[config.mk]
export PLATFORM = asap7
export DESIGN_NAME = wb_port_arbiter
export DESIGN_NICKNAME = d
export VERILOG_FILES = /design/src/rtl/wb_port_arbiter_pkg.sv /design/src/rtl/wb_result_fifo.sv /design/src/rtl/wb_port_arbiter.sv
export SDC_FILE = /design/constraint.sdc
export NUM_CORES = 1
export LEC_CHECK = 0
export ABC_CLOCK_PERIOD_IN_PS = 410
export BUFFER_PORTS_ARGS = -buffer_cell BUFx2_ASAP7_75t_R
export CAP_MARGIN = 15
export CORE_MARGIN = 1
export CORE_UTILIZATION = 40
export CORNER = BC
export CTS_CLUSTER_SIZE = 25
export DETAILED_ROUTE_END_ITERATION = 10
export PLACE_DENSITY = 0.69
export SYNTH_ARGS = -nofsm -noshare
export SYNTH_HDL_FRONTEND = slang
export SYNTH_SLANG_ARGS = --single-unit
[constraint.sdc]
# times in ps, capacitances in fF
create_clock -name clk -period 410 [get_ports clk]
set_input_delay 61.5 -clock clk [delete_from_list [all_inputs] [get_ports clk]]
set_output_delay 61.5 -clock clk [all_outputs]
set_load 5 [all_outputs]
[src/rtl/wb_port_arbiter_pkg.sv]
// Shared types and constants for the register-file write-port arbiter.
package wb_port_arbiter_pkg;

  localparam int REG_W  = 5;
  localparam int DATA_W = 32;
  localparam logic [REG_W-1:0] REG_ZERO = '0;

  // One register-file write request; wdata is DATA_W wide, so DW must not exceed DATA_W.
  typedef struct packed {
    logic              we;
    logic [REG_W-1:0]  wreg;
    logic [DATA_W-1:0] wdata;
  } wb_req_t;

endpackage

[src/rtl/wb_result_fifo.sv]
// Synchronous FIFO buffering MDU results; push is also accepted while full if a pop frees a slot.
module wb_result_fifo #(
  parameter int DEPTH = 2,
  parameter int W     = 37
) (
  input  logic         clk,
  input  logic         reset,
  input  logic         push,
  input  logic         pop,
  input  logic [W-1:0] wdata,
  output logic [W-1:0] rdata,
  output logic         full,
  output logic         empty
);

  localparam int AW = $clog2(DEPTH);

  logic [W-1:0]  mem_q [DEPTH];
  logic [AW-1:0] wr_ptr_q, wr_ptr_d;
  logic [AW-1:0] rd_ptr_q, rd_ptr_d;
  logic [AW:0]   count_q, count_d;
  logic          do_push, do_pop;

  assign empty   = (count_q == '0);
  assign full    = (count_q == (AW+1)'(DEPTH));
  assign do_pop  = pop && !empty;
  assign do_push = push && (!full || do_pop);
  assign rdata   = mem_q[rd_ptr_q];

  // NOTE: every variable gets a default first so no path leaves it unassigned (no latch).
  always_comb begin
    wr_ptr_d = wr_ptr_q;
    rd_ptr_d = rd_ptr_q;
    count_d  = count_q;
    if (do_push) wr_ptr_d = wr_ptr_q + 1'b1;
    if (do_pop)  rd_ptr_d = rd_ptr_q + 1'b1;
    case ({do_push, do_pop})
      2'b10:   count_d = count_q + 1'b1;
      2'b01:   count_d = count_q - 1'b1;
      default: count_d = count_q;
    endcase
  end

  // NOTE: state flops use non-blocking assignments so all of them update together at the edge.
  always_ff @(posedge clk or posedge reset) begin
    if (reset) begin
      wr_ptr_q <= '0;
      rd_ptr_q <= '0;
      count_q  <= '0;
    end else begin
      wr_ptr_q <= wr_ptr_d;
      rd_ptr_q <= rd_ptr_d;
      count_q  <= count_d;
    end
  end

  // NOTE: storage is not reset; an entry is only read after it has been written.
  always_ff @(posedge clk) begin
    if (do_push) mem_q[wr_ptr_q] <= wdata;
  end

endmodule

[src/rtl/wb_port_arbiter.sv]
// Arbitrates the register-file write port between the WB stage and buffered MDU results.
// Optional macro WB_BYPASS_EN: MDU result written straight through when the FIFO is empty and WB is idle.
module wb_port_arbiter
  import wb_port_arbiter_pkg::*;
#(
  parameter int DEPTH    = 2,
  parameter int MAX_WAIT = 4,
  parameter int DW       = 32
) (
  input  logic          clk,
  input  logic          reset,
  input  logic          pipe_we,
  input  logic [4:0]    pipe_wreg,
  input  logic [DW-1:0] pipe_wdata,
  input  logic          mdu_valid,
  input  logic [4:0]    mdu_wreg,
  input  logic [DW-1:0] mdu_wdata,
  output logic          mdu_ready,
  input  logic          issue_valid,
  input  logic [4:0]    issue_wreg,
  input  logic [4:0]    chk_rs,
  input  logic [4:0]    chk_rt,
  input  logic [4:0]    chk_wd,
  output logic          hazard_stall,
  output logic          bubble_req,
  output logic          rf_we,
  output logic [4:0]    rf_wreg,
  output logic [DW-1:0] rf_wdata,
  output logic          waw_err
);

  localparam int FW    = REG_W + DW;
  localparam int AGE_W = $clog2(MAX_WAIT + 1);

  logic [FW-1:0]    head;
  logic [REG_W-1:0] head_wreg;
  logic [DW-1:0]    head_wdata;
  logic             fifo_full, fifo_empty;
  logic             pipe_win, push, pop;
  logic             sb_clr;
  logic [REG_W-1:0] sb_clr_reg;
  wb_req_t          wr_req;

  logic [31:0]      sb_q, sb_d;
  logic [AGE_W-1:0] age_q, age_d;
  logic             waw_q, waw_d;

  wb_result_fifo #(
    .DEPTH (DEPTH),
    .W     (FW)
  ) u_fifo (
    .clk   (clk),
    .reset (reset),
    .push  (push),
    .pop   (pop),
    .wdata ({mdu_wreg, mdu_wdata}),
    .rdata (head),
    .full  (fifo_full),
    .empty (fifo_empty)
  );

  assign {head_wreg, head_wdata} = head;
  assign pipe_win  = pipe_we && (pipe_wreg != REG_ZERO);
  assign mdu_ready = !reset && !fifo_full;

  always_comb begin
    wr_req     = '0;
    pop        = 1'b0;
    sb_clr     = 1'b0;
    sb_clr_reg = REG_ZERO;
    push       = mdu_valid && mdu_ready;
    if (!reset) begin
      if (pipe_win) begin
        wr_req.we    = 1'b1;
        wr_req.wreg  = pipe_wreg;
        wr_req.wdata = DATA_W'(pipe_wdata);
      end else if (!fifo_empty) begin
        // A head bound for r0 is drained without a write.
        pop          = 1'b1;
        sb_clr       = 1'b1;
        sb_clr_reg   = head_wreg;
        wr_req.we    = (head_wreg != REG_ZERO);
        wr_req.wreg  = head_wreg;
        wr_req.wdata = DATA_W'(head_wdata);
      end
`ifdef WB_BYPASS_EN
      else if (!pipe_we && mdu_valid) begin
        push         = 1'b0;
        sb_clr       = 1'b1;
        sb_clr_reg   = mdu_wreg;
        wr_req.we    = (mdu_wreg != REG_ZERO);
        wr_req.wreg  = mdu_wreg;
        wr_req.wdata = DATA_W'(mdu_wdata);
      end
`endif
    end
  end

  assign rf_we    = wr_req.we;
  assign rf_wreg  = wr_req.wreg;
  assign rf_wdata = DW'(wr_req.wdata);

  always_comb begin
    // Clear first so a same-cycle issue of the same register wins.
    sb_d = sb_q;
    if (sb_clr) sb_d[sb_clr_reg] = 1'b0;
    if (issue_valid && (issue_wreg != REG_ZERO)) sb_d[issue_wreg] = 1'b1;
    sb_d[0] = 1'b0;

    age_d = age_q;
    if (pop || fifo_empty)                 age_d = '0;
    else if (age_q < AGE_W'(MAX_WAIT))     age_d = age_q + 1'b1;

    waw_d = waw_q || (pipe_win && sb_q[pipe_wreg]);
  end

  always_ff @(posedge clk or posedge reset) begin
    if (reset) begin
      sb_q  <= '0;
      age_q <= '0;
      waw_q <= 1'b0;
    end else begin
      sb_q  <= sb_d;
      age_q <= age_d;
      waw_q <= waw_d;
    end
  end

  assign hazard_stall = !reset && (sb_q[chk_rs] || sb_q[chk_rt] || sb_q[chk_wd]);
  assign bubble_req   = !reset && (age_q >= AGE_W'(MAX_WAIT));
  assign waw_err      = waw_q;

endmodule

Yosys cells after proc, flatten, opt, wreduce, memory -nomap -nowiden

Memory sizes are Yosys's and may differ from the RTL's.
Index checks and enable logic that the tools add are counted.

Add/sub/neg operators: 5
Multiply operators: 0
Div/mod/pow operators: 0
$lt $le $gt $ge: 10
Eq/ne operators: 3
Shift-type cells: 0
Muxes and demuxes: 28
Bitwise gates (word level): 3
Reductions and logical operators: 25

Operator list:

| cell                  | count |
|---|---|
| $mux W38              | 3 |
| $mux W32              | 2 |
| $lt A5 B6 Y1 const B  | 6 |
| $and A32 B32 Y32      | 1 |
| $not A32 Y32          | 1 |
| $or A32 B32 Y32       | 1 |
| $bmux W1 S5           | 4 |
| $mux W5               | 3 |
| $reduce_bool A5 Y1    | 3 |
| $logic_and A1 B1 Y1   | 11 |
| $mux W1               | 11 |
| $demux W1 S5          | 2 |
| $ge A5 B1 Y1 const B  | 2 |
| $mux W3               | 2 |
| $logic_or A1 B1 Y1    | 5 |
| $eq A2 B2 Y1 const B  | 2 |
| $pmux W2 S2           | 1 |
| $reduce_bool A2 Y1    | 2 |
| $add A3 B1 Y3 const B | 1 |
| $ge A3 B3 Y1 const B  | 1 |
| $logic_not A1 Y1      | 3 |
| $lt A3 B3 Y1 const B  | 1 |
| $add A1 B1 Y1 const B | 2 |
| $add A2 B1 Y2 const B | 1 |
| other kinds (3)       | 3 |

Flip-flop bits (word level): 39
Latch bits: 0
RAM bits: 74
Memory bits (read-only): 0
Input port bits: 99
Output and inout bits: 42
Memories kept: 1

Memory list:

| memory       | depth | width | read ports | clocked after memory_dff | write ports | RTL line             | text |
|---|---|---|---|---|---|---|---|
| u_fifo.mem_q | 2     | 37    | 1          | 0                        | 1           | wb_result_fifo.sv:18 | `logic [W-1:0] mem_q [DEPTH];` |

Longest topological paths before layout

Gate-level depths: netlist of run 1.

Depth in word-level cells: 13
Gate-level depth with buffers: 8

Modules after synthesis

A second synthesis of run 1 with hierarchy kept.

Cells, all modules: 850
Area, all modules: 103.474 um^2

By module, submodules not included:

| module          | times used | cells each | area an instance (um^2) | sequential area each (um^2) |
|---|---|---|---|---|
| wb_port_arbiter | 1          | 457        | 52.342                  | 13.268 |
| wb_result_fifo  | 1          | 393        | 51.132                  | 23.095 |

Worst setup path before layout of run 1

Ideal clock, no wire load.

Kind: input to output
From: in reset
To: out rf_we
Data arrival time: 273.9 ps
Required time: 348.5 ps
Path slack: 74.6 ps
Cell stages on the path: 5
Cells stage by stage: BUFx2 > INVx1 > AND3x1 > BUFx2 > AO21x1

Cells in the longest elaborated chain, start to end: 1

RTL lines:

| what               | RTL line              | text |
|---|---|---|
| start: declaration | wb_port_arbiter.sv:11 | `input logic reset,` |
| $mux W38           | wb_port_arbiter.sv:72 | `if (!reset) begin` |
| end: declaration   | wb_port_arbiter.sv:26 | `output logic rf_we,` |

Every way passes these cells.

Worst setup path after layout of run 1

From: reg u_fifo.rd_ptr_q
To: out rf_we

Cells in the longest elaborated chain, start to end: 5

RTL lines:

| what                     | RTL line              | text |
|---|---|---|
| start: declaration       | wb_result_fifo.sv:20  | `logic [AW-1:0] rd_ptr_q, rd_ptr_d;` |
| start signal: assignment | wb_result_fifo.sv:52  | `rd_ptr_q <= rd_ptr_d;` |
| $mem_v2 Z2 W37           | -                     |  |
| $reduce_bool A5 Y1       | wb_port_arbiter.sv:82 | `wr_req.we = (head_wreg != REG_ZERO);` |
| $mux W38                 | wb_port_arbiter.sv:77 | `end else if (!fifo_empty) begin` |
| $mux W38                 | wb_port_arbiter.sv:73 | `if (pipe_win) begin` |
| $mux W38                 | wb_port_arbiter.sv:72 |  |

Every way passes these cells.

==> results of run 1 <==
## power by group
| group | leakage, nW | switching [mW] | internal [mW] |
|---|---|---|---|
| Sequential | 16.4 | 0.184 | 0.747 |
| Combinational | 49.1 | 0.533 | 0.541 |
| Clock | 5.02 | 0.230 | 0.294 |
| Total | 70.5 | 0.947 | 1.58 |
## metrics by stage
stage	total power, mW	util	hold WS, ps
finish	2.53	0.484	11.0
global route	2.61	0.484	9.23
CTS	2.54	0.484	10.3
detailed placement	2.02	0.457	46.6
global placement	2.01	0.457	46.2
floorplan	1.86	-	45.3
## layout make-up
| class | count | share of cell area |
|---|---|---|
| timing repair buffer | 149 | 0.0922 |
| tie | 39 | 0.0142 |
| clock inverter | 14 | 0.0253 |
| multi-input combinational | 575 | 0.477 |
| inverter | 83 | 0.0301 |
| clock buffer | 18 | 0.0316 |
| tap | 116 | 0.0281 |
| sequential | 113 | 0.302 |
## flip-flops by register name, summed over array words and instances, names as in the netlist
signal / flops
waw_err: 1
sb_q: 31
u_fifo.rd_ptr_q: 1
u_fifo.mem_q: 74
age_q: 3
u_fifo.wr_ptr_q: 1
u_fifo.count_q: 2
## worst paths after layout
kind / start / end / slack [ps] / cells after the start
setup reg to reg: u_fifo.count_q[1] / u_fifo.mem_q[1][4] / 170 / 6
hold / removal: mdu_wdata[19] / u_fifo.mem_q[0][19] / 11 / 2
hold reg to reg: sb_q[1] / sb_q[1] / 47 / 2
min in group asynchronous: reset / waw_err / 37 / 3
max in group asynchronous: reset / sb_q[2] / 337 / 3
setup / recovery: u_fifo.rd_ptr_q / rf_we / 58 / 7
## placed cells by master, fill, tap and decap left out, types with 5 or more instances in the layout
cell type and instances:
DFFHQNx1 74, AO21x1 127, NAND2x1 97, XNOR2x2 5
BUFx10 16, AND3x1 16, AOI21x1 6, OA22x2 30
OR3x1 27, OA211x2 82, OR2x2 6, OA21x2 16
AND2x2 21, AO32x1 6, BUFx2 140, NOR2x1 83
INVx1 83, CKINVDCx5p33 5, BUFx3 7, DFFASRHQNx1 39
OAI21x1 32, TIEHIx1 39
## layer usage
metal / GRT usage / routed length, um / up-vias
M4: 0.0311 / 205 / 93
M3: 0.164 / 1050 / 416
M5: 0.0340 / 115 / 0
M7: 0 / 0 / -
M1: - / - / 3117
M6: 0 / 0 / 0
M2: 0.197 / 917 / 4111
## worst max-delay path, cell delays in order, from the launching register on
cell and delay (ps):
DFFASRHQNx1 59, INVx1 46, AOI21x1 32, INVx1 15, AND3x1 28, NAND2x1 10
AO21x1 16, BUFx2 20
## cells by family (layout without fill, tap and decap cells)
kind of cell | count (synthesis) | after routing | synth area share
XOR/XNOR | 6 | 6 | 0.00947
buffers and inverters | 138 | 264 | 0.0769
AO/OA/AOI/OAI | 304 | 304 | 0.322
other | 1 | 39 | 0.000431
flip-flops | 113 | 113 | 0.358
AND/OR/NAND/NOR | 265 | 265 | 0.233
==> flow_summary.ini, run 1 <==
[clock_network]
clk_latency_ps = 63
postCtsSetupBuffers = 0
cts_tree = built
cts_hold_buf = 0
cts_made_buffers = 17
cts_resized = 0
clk_path_buf_depth = 2
htreeDepth = 4
cts_root_buf = BUFx4
numClockSinks = 113
clk_pin_slew_ps = 15

[placed_design]
placed_cells = 1075
pre_cts_ws_ps = 82.3
gp_congestion = 0.589
dpl_cell_area_um2 = 114
dp_hpwl_um = 1700
io_buffers = 140

[timing]
rsz0062_at_grt = no
slew_violations = 0
skew_ps = 3.83
tns_ps = 0
max_freq_mhz = 2840
setup_slack_ps = 57.6
timing.slew.headroom = 0.528
worst_pin_slew_ps = 151
hold_violations = 0
final.min_clock_period_ps = 352
setup_viol = 0
finalCritPeriodShare = 0.860

[synthesis]
ys_seq_area_frac = 0.358
synthMostInstantiatedCell = AO21x1
synth_top_cell_area_share = 0.212
synthCells = 827
synth.top_cells.by_count = AO21x1 (127), NAND2x1 (97), INVx1 (83), NOR2x1 (83), OA211x2 (82)
synth.cell_area_um2 = 102
async_reset_ff_frac = 0.345
netlist-cell-type-count = 33
ys_ff_latch = 113
yosys_warnings = 1
synth-main-ff-cell = DFFHQNx1
synthTopCellsByArea = DFFHQNx1 (21%), DFFASRHQNx1 (15%), AO21x1 (11%)
syn_area_per_cell_um2 = 0.123
synth_top_area_cell = DFFHQNx1

[floorplanning]
die-area_um2 = 322
initial_core_util = 0.409
coreArea_um2 = 249
chipHeight_um = 17.9
die_x_um = 17.9
rows = 58
ios = 141

[grt]
grt_pass1_vias = 7266
grt_start_max_net_pins = 75
grt_overflow_total = 0
grt_pass1_wl_um = 3560
grt_util_all_layers = 0.0864

[layout]
syn2layout_area_growth_pct = 18.6
final_nets = 1077
fin_cells = 1107
seq_area_um2 = 36.4
layout-drive-gt1-share = 0.353
multi_input_area_um2 = 57.4
diodes = 0
num-fill-cells = 1410
fin_area_um2 = 120

[run_status]
status = complete, no violations

[worst_setup_path]
critPathLaunchType = flop
path_max_fanout = 10
crit_path_end_kind = output port
arrival_ps = 291
critPathKind = flop to output port
crit_required_ps = 349

[detailed_routing]
post_drt_wl_per_cell_um = 2.07
vias_per_cell = 6.99
drt-total-wl_um = 2290
vias = 7737
dr.pass1.iters = 4
drc = 0
ant_nets = 0
drtIter0Drc = 213

[flow_run]
drv_cap = 0

[power_and_ir_drop]
p_leak_nw = 70.5
powerDensity_mw_per_mm2 = 21000
ir_drop_mv = 5.58

[hold_path]
min_path_type = input port to flop
No activity file was read; power rests on OpenSTA's default activity.
==> run 2: changes to the inputs <==
--- a/config.mk
+++ b/config.mk
@@ -14,6 +14,7 @@
 export CTS_CLUSTER_SIZE = 25
 export DETAILED_ROUTE_END_ITERATION = 10
 export PLACE_DENSITY = 0.69
+export RECOVER_POWER = 100
 export SYNTH_ARGS = -nofsm -noshare
 export SYNTH_HDL_FRONTEND = slang
 export SYNTH_SLANG_ARGS = --single-unit
==> flow_summary.ini, run 2 (synthesized netlist as in run 1, its figures left out) <==
[flow_run]
drv_cap = 0

[clock_network]
clk_pin_slew_ps = 14
cts_root_buf = BUFx4
postCtsSetupBuffers = 0
cts_made_buffers = 17
cts_hold_buf = 0
cts_resized = 0
clk_latency_ps = 62
htreeDepth = 4
clk_path_buf_depth = 2
cts_tree = built
numClockSinks = 113

[floorplanning]
die_x_um = 17.9
coreArea_um2 = 249
rows = 58
ios = 141
die-area_um2 = 322
chipHeight_um = 17.9
initial_core_util = 0.409

[detailed_routing]
drt-total-wl_um = 2290
wl_m4_um = 214
vias_per_cell = 7.07
drc = 0
vias = 7826
post_drt_wl_per_cell_um = 2.07
ant_nets = 0
m2_length_um = 912
drtIter0Drc = 235
dr.pass1.iters = 4
wl_m3_um = 1050

[power_and_ir_drop]
swShare = 0.373
combinationalPowerShare = 0.425
ir_drop_mv = 5.56
clkPwrFrac = 0.207
powerDensity_mw_per_mm2 = 21100
p_leak_nw = 69.9
pwr-share-seq = 0.368
intPower_mw = 1.59
switchingPower_mw = 0.944

[placed_design]
gp_congestion = 0.589
dpl_cell_area_um2 = 114
io_buffers = 140
dp_hpwl_um = 1700

[layout]
reg_top3 = u_fifo.mem_q: 74 flops, sb_q: 31 flops, age_q: 3 flops
largest_register = u_fifo.mem_q
final_nets = 1077
diodes = 0
final_common_cell = BUFx2
fin_area_um2 = 120
largest_reg_flops = 74
seq_area_um2 = 36.4
syn2layout_area_growth_pct = 18.1
num-fill-cells = 1416
layout-drive-gt1-share = 0.351
mostFrequentLayoutCells = BUFx2 (146), AO21x1 (127), NAND2x1 (97), INVx1 (83), NOR2x1 (83)
multi_input_area_um2 = 57.2

[timing]
slew_violations = 0
tns_ps = 0
hold_violations = 0
worst_pin_slew_ps = 286
max_freq_mhz = 2790
setup_viol = 0
timing.slew.headroom = 0.106
final.min_clock_period_ps = 358
skew_ps = 3.80
rsz0062_at_grt = no
finalCritPeriodShare = 0.874

[worst_setup_path]
critPathKind = flop to output port
critical_path.max_stage_delay_ps = 59
path_max_fanout = 26
crit_path_top_delay_cell = DFFASRHQNx1
critPathLaunchType = flop
crit_path_end_kind = output port
cp_cell_sequence = BUFx2 -> AND2x2 -> AO21x1 -> AND3x1 -> NAND2x1 -> AO21x1 -> BUFx2
arrival_ps = 297
crit_required_ps = 349

[run_status]
status = complete, no violations

[grt]
grt_util_all_layers = 0.0864
grt_pass1_vias = 7266
grt_pass1_wl_um = 3560
grt_overflow_total = 0
grt_start_max_net_pins = 75

[hold_path]
min_path_type = input port to flop
run 2: critical path: cells and delay by family (launching register included):
| kind | cells | cell delay, ps |
|---|---|---|
| compound gates | 2 | 39 |
| flops | 1 | 59 |
| buf+inv | 2 | 68 |
| simple gates | 3 | 66 |
run 2: power groups by stage:
stage	logic, mW	clock network [mW]	registers, mW
after floorplan	0.944	0	0.912
after global placement	1.07	0	0.940
after detailed placement	1.07	0	0.943
after CTS	1.08	0.528	0.931
after global routing	1.12	0.543	0.942
final	1.08	0.524	0.930
run 2: worst paths after layout:
path | startpoint | endpoint | slack, ps | cells past startpoint
max | u_fifo.rd_ptr_q | rf_we | 52 | 7
min | mdu_wdata[19] | u_fifo.mem_q[0][19] | 12 | 2
max reg2reg | u_fifo.count_q[1] | u_fifo.mem_q[1][21] | 86 | 6
min reg2reg | sb_q[1] | sb_q[1] | 47 | 2
max in group asynchronous | reset | sb_q[15] | 321 | 3
min in group asynchronous | reset | waw_err | 51 | 3
run 2: area by class of cell:
class / count / share of cell area
Clock buffer: 18 / 0.0317
Inverter: 83 / 0.0303
Clock inverter: 14 / 0.0254
Sequential cell: 113 / 0.303
Timing Repair Buffer: 149 / 0.0909
Tie cell: 39 / 0.0142
Tap cell: 116 / 0.0282
Multi-Input combinational cell: 575 / 0.476
run 2: through the flow:
step | utilization | hold slack (ps) | total power [mW] | worst slack (ps) | std cells
floorplan | - | 45.3 | 1.86 | 74.6 | 865
global placement | 0.457 | 46.2 | 2.01 | 83.0 | 1075
detailed placement | 0.457 | 46.6 | 2.02 | 82.3 | 1075
CTS | 0.484 | 10.3 | 2.54 | 55.6 | 1107
global route | 0.483 | 9.23 | 2.61 | 42.1 | 1107
finish | 0.483 | 12.0 | 2.53 | 51.6 | 1107
run 2: layer usage:
| layer | global-route usage | vias to the layer above | share of wire |
|---|---|---|---|
| M4 | 0.0311 | 93 | 0.093 |
| M7 | 0 | - | 0 |
| M3 | 0.164 | 438 | 0.46 |
| M2 | 0.197 | 4178 | 0.40 |
| M5 | 0.0340 | 0 | 0.048 |
| M1 | - | 3117 | - |
| M6 | 0 | 0 | 0 |
==> run 3: changes to the inputs <==
--- a/config.mk
+++ b/config.mk
@@ -5,15 +5,16 @@
 export SDC_FILE = /design/constraint.sdc
 export NUM_CORES = 1
 export LEC_CHECK = 0
+export ABC_AREA = 1
 export ABC_CLOCK_PERIOD_IN_PS = 410
 export BUFFER_PORTS_ARGS = -buffer_cell BUFx2_ASAP7_75t_R
 export CAP_MARGIN = 15
 export CORE_MARGIN = 1
-export CORE_UTILIZATION = 40
+export CORE_UTILIZATION = 46
 export CORNER = BC
 export CTS_CLUSTER_SIZE = 25
 export DETAILED_ROUTE_END_ITERATION = 10
-export PLACE_DENSITY = 0.69
+export PLACE_DENSITY = 0.76
 export RECOVER_POWER = 100
 export SYNTH_ARGS = -nofsm -noshare
 export SYNTH_HDL_FRONTEND = slang
==> flow_summary.ini, run 3 <==
[run_status]
status = complete, no violations

[timing]
skew_ps = 5.52
worst_pin_slew_ps = 270
finalCritPeriodShare = 0.932
rsz0062_at_grt = no
timing.slew.headroom = 0.155
max_freq_mhz = 2620
tns_ps = 0
setup_viol = 0
hold_violations = 0
final.min_clock_period_ps = 382
slew_violations = 0

[floorplanning]
rows = 57
ios = 141
die_x_um = 17.5
coreArea_um2 = 238
initial_core_util = 0.465
die-area_um2 = 306
chipHeight_um = 17.5

[synthesis]
synthMostInstantiatedCell = NAND2x1
yosys_warnings = 1
synth_top_area_cell = DFFHQNx1
synthCells = 923
syn_area_per_cell_um2 = 0.120
synth.cell_area_um2 = 111
ys_seq_area_frac = 0.329
ys_ff_latch = 113
async_reset_ff_frac = 0.345
netlist-cell-type-count = 35
synthTopCellsByArea = DFFHQNx1 (20%), DFFASRHQNx1 (13%), NAND2x1 (11%)
synth_top_cell_area_share = 0.195
synth-main-ff-cell = DFFHQNx1
synth.top_cells.by_count = NAND2x1 (139), INVx1 (106), OAI21x1 (97), AO21x1 (94), DFFHQNx1 (74)

[worst_setup_path]
critPathLaunchType = input port
arrival_ps = 321
crit_required_ps = 349
crit_path_end_kind = output port
path_max_fanout = 22
critPathKind = input port to output port

[layout]
layout-drive-gt1-share = 0.294
largest_reg_flops = 74
final_common_cell = BUFx2
reg_top3 = u_fifo.mem_q: 74 flops, sb_q: 31 flops, age_q: 3 flops
largest_register = u_fifo.mem_q
diodes = 0
mostFrequentLayoutCells = BUFx2 (146), NAND2x1 (143), INVx1 (109), OAI21x1 (97), AO21x1 (95)
syn2layout_area_growth_pct = 16.6
num-fill-cells = 1247
seq_area_um2 = 36.4
final_nets = 1170
multi_input_area_um2 = 64.0

[clock_network]
clk_path_buf_depth = 2
numClockSinks = 113
cts_made_buffers = 17
cts_tree = built
htreeDepth = 4
cts_root_buf = BUFx4
clk_pin_slew_ps = 11
cts_resized = 0
postCtsSetupBuffers = 0
cts_hold_buf = 0
clk_latency_ps = 64

[grt]
grt_start_max_net_pins = 45
grt_pass1_vias = 7901
grt_pass1_wl_um = 3960
grt_util_all_layers = 0.102
grt_overflow_total = 0

[detailed_routing]
dr.pass1.iters = 4
vias = 8674
drc = 0
drt-total-wl_um = 2560
ant_nets = 0
drtIter0Drc = 239
post_drt_wl_per_cell_um = 2.13
vias_per_cell = 7.24

[power_and_ir_drop]
ir_drop_mv = 6.16
powerDensity_mw_per_mm2 = 21600
total_power_mw = 2.78
p_leak_nw = 70.8

[flow_run]
drv_cap = 0

[placed_design]
dp_hpwl_um = 1900
io_buffers = 140
gp_congestion = 0.609

[hold_path]
min_path_type = input port to flop
[run 3: cell types whose count changed in the layout (fill, tap and decap cells not counted), moves of 28 or more]
cell	delta
AOI21x1	+31
NOR2x1	-28
OAI21x1	+65
AND3x1	+28
NAND2x1	+46
OA211x2	-64
OA21x2	+57
AO21x1	-32
[run 3: worst paths after layout]
| path | cells past startpoint | start | endpoint | slack (ps) |
|---|---|---|---|---|
| max in group asynchronous | 3 | reset | sb_q[1] | 316 |
| worst max-delay path | 9 | pipe_wreg[0] | rf_wdata[10] | 28 |
| worst min-delay path | 2 | mdu_wdata[4] | u_fifo.mem_q[0][4] | 15 |
| min in group asynchronous | 3 | reset | u_fifo.wr_ptr_q | 56 |
| worst min register to register | 1 | waw_err | waw_err | 37 |
| worst max register to register | 6 | u_fifo.count_q[0] | u_fifo.mem_q[0][19] | 28 |
[run 3: stage by stage]
| step | hold WS [ps] | util | setup WS (ps) | cells | cell area (um^2) |
|---|---|---|---|---|---|
| after floorplan | 35.9 | - | 143 | 961 | 112 |
| after global placement | 37.2 | 0.514 | 68.1 | 1166 | 122 |
| after detailed placement | 37.3 | 0.514 | 63.4 | 1166 | 122 |
| after CTS | 11.9 | 0.545 | 37.1 | 1198 | 130 |
| after global routing | 11.0 | 0.542 | 16.1 | 1198 | 129 |
| final | 14.6 | 0.542 | 27.9 | 1198 | 129 |
[run 3: cells by family (layout without fill, tap and decap cells)]
| group | Yosys count | count (layout) | share of synthesized area |
|---|---|---|---|
| flops | 113 | 113 | 0.329 |
| xor+xnor | 4 | 4 | 0.00594 |
| other cells | 1 | 39 | 0.000396 |
| buf+inv | 171 | 294 | 0.0879 |
| simple gates | 287 | 287 | 0.239 |
| compound gates | 347 | 347 | 0.338 |
[run 3: metal layers]
layer / global-route usage / routed length (um) / up-vias
M6: 0 / 0 / 0
M7: 0 / 0 / -
M4: 0.0409 / 300 / 100
M5: 0.0301 / 97 / 0
M2: 0.236 / 972 / 4645
M1: - / - / 3359
M3: 0.193 / 1190 / 570
[run 3: worst max-delay path, stage by stage]
cell and delay [ps]:
BUFx2 28, INVx1 16, AND3x1 22, AOI21x1 9
AND2x2 33, INVx1 78, OAI21x1 20, OA21x2 17
BUFx2 19
[run 3: where the power goes]
group / total (mW) / switching [mW] / internal, mW
Combinational: 1.22 / 0.690 / 0.527
Sequential: 0.883 / 0.144 / 0.740
Clock: 0.679 / 0.207 / 0.471
Total: 2.78 / 1.04 / 1.74
[run 3: area by class of cell]
| class | count | area share |
|---|---|---|
| flip-flops and latches | 113 | 0.282 |
| tie cells | 39 | 0.0132 |
| clock inverters | 7 | 0.00735 |
| clock buffers | 25 | 0.0501 |
| well taps | 114 | 0.0258 |
| inverters | 111 | 0.0386 |
| repair buffers | 151 | 0.0864 |
| multi-input cells | 638 | 0.496 |
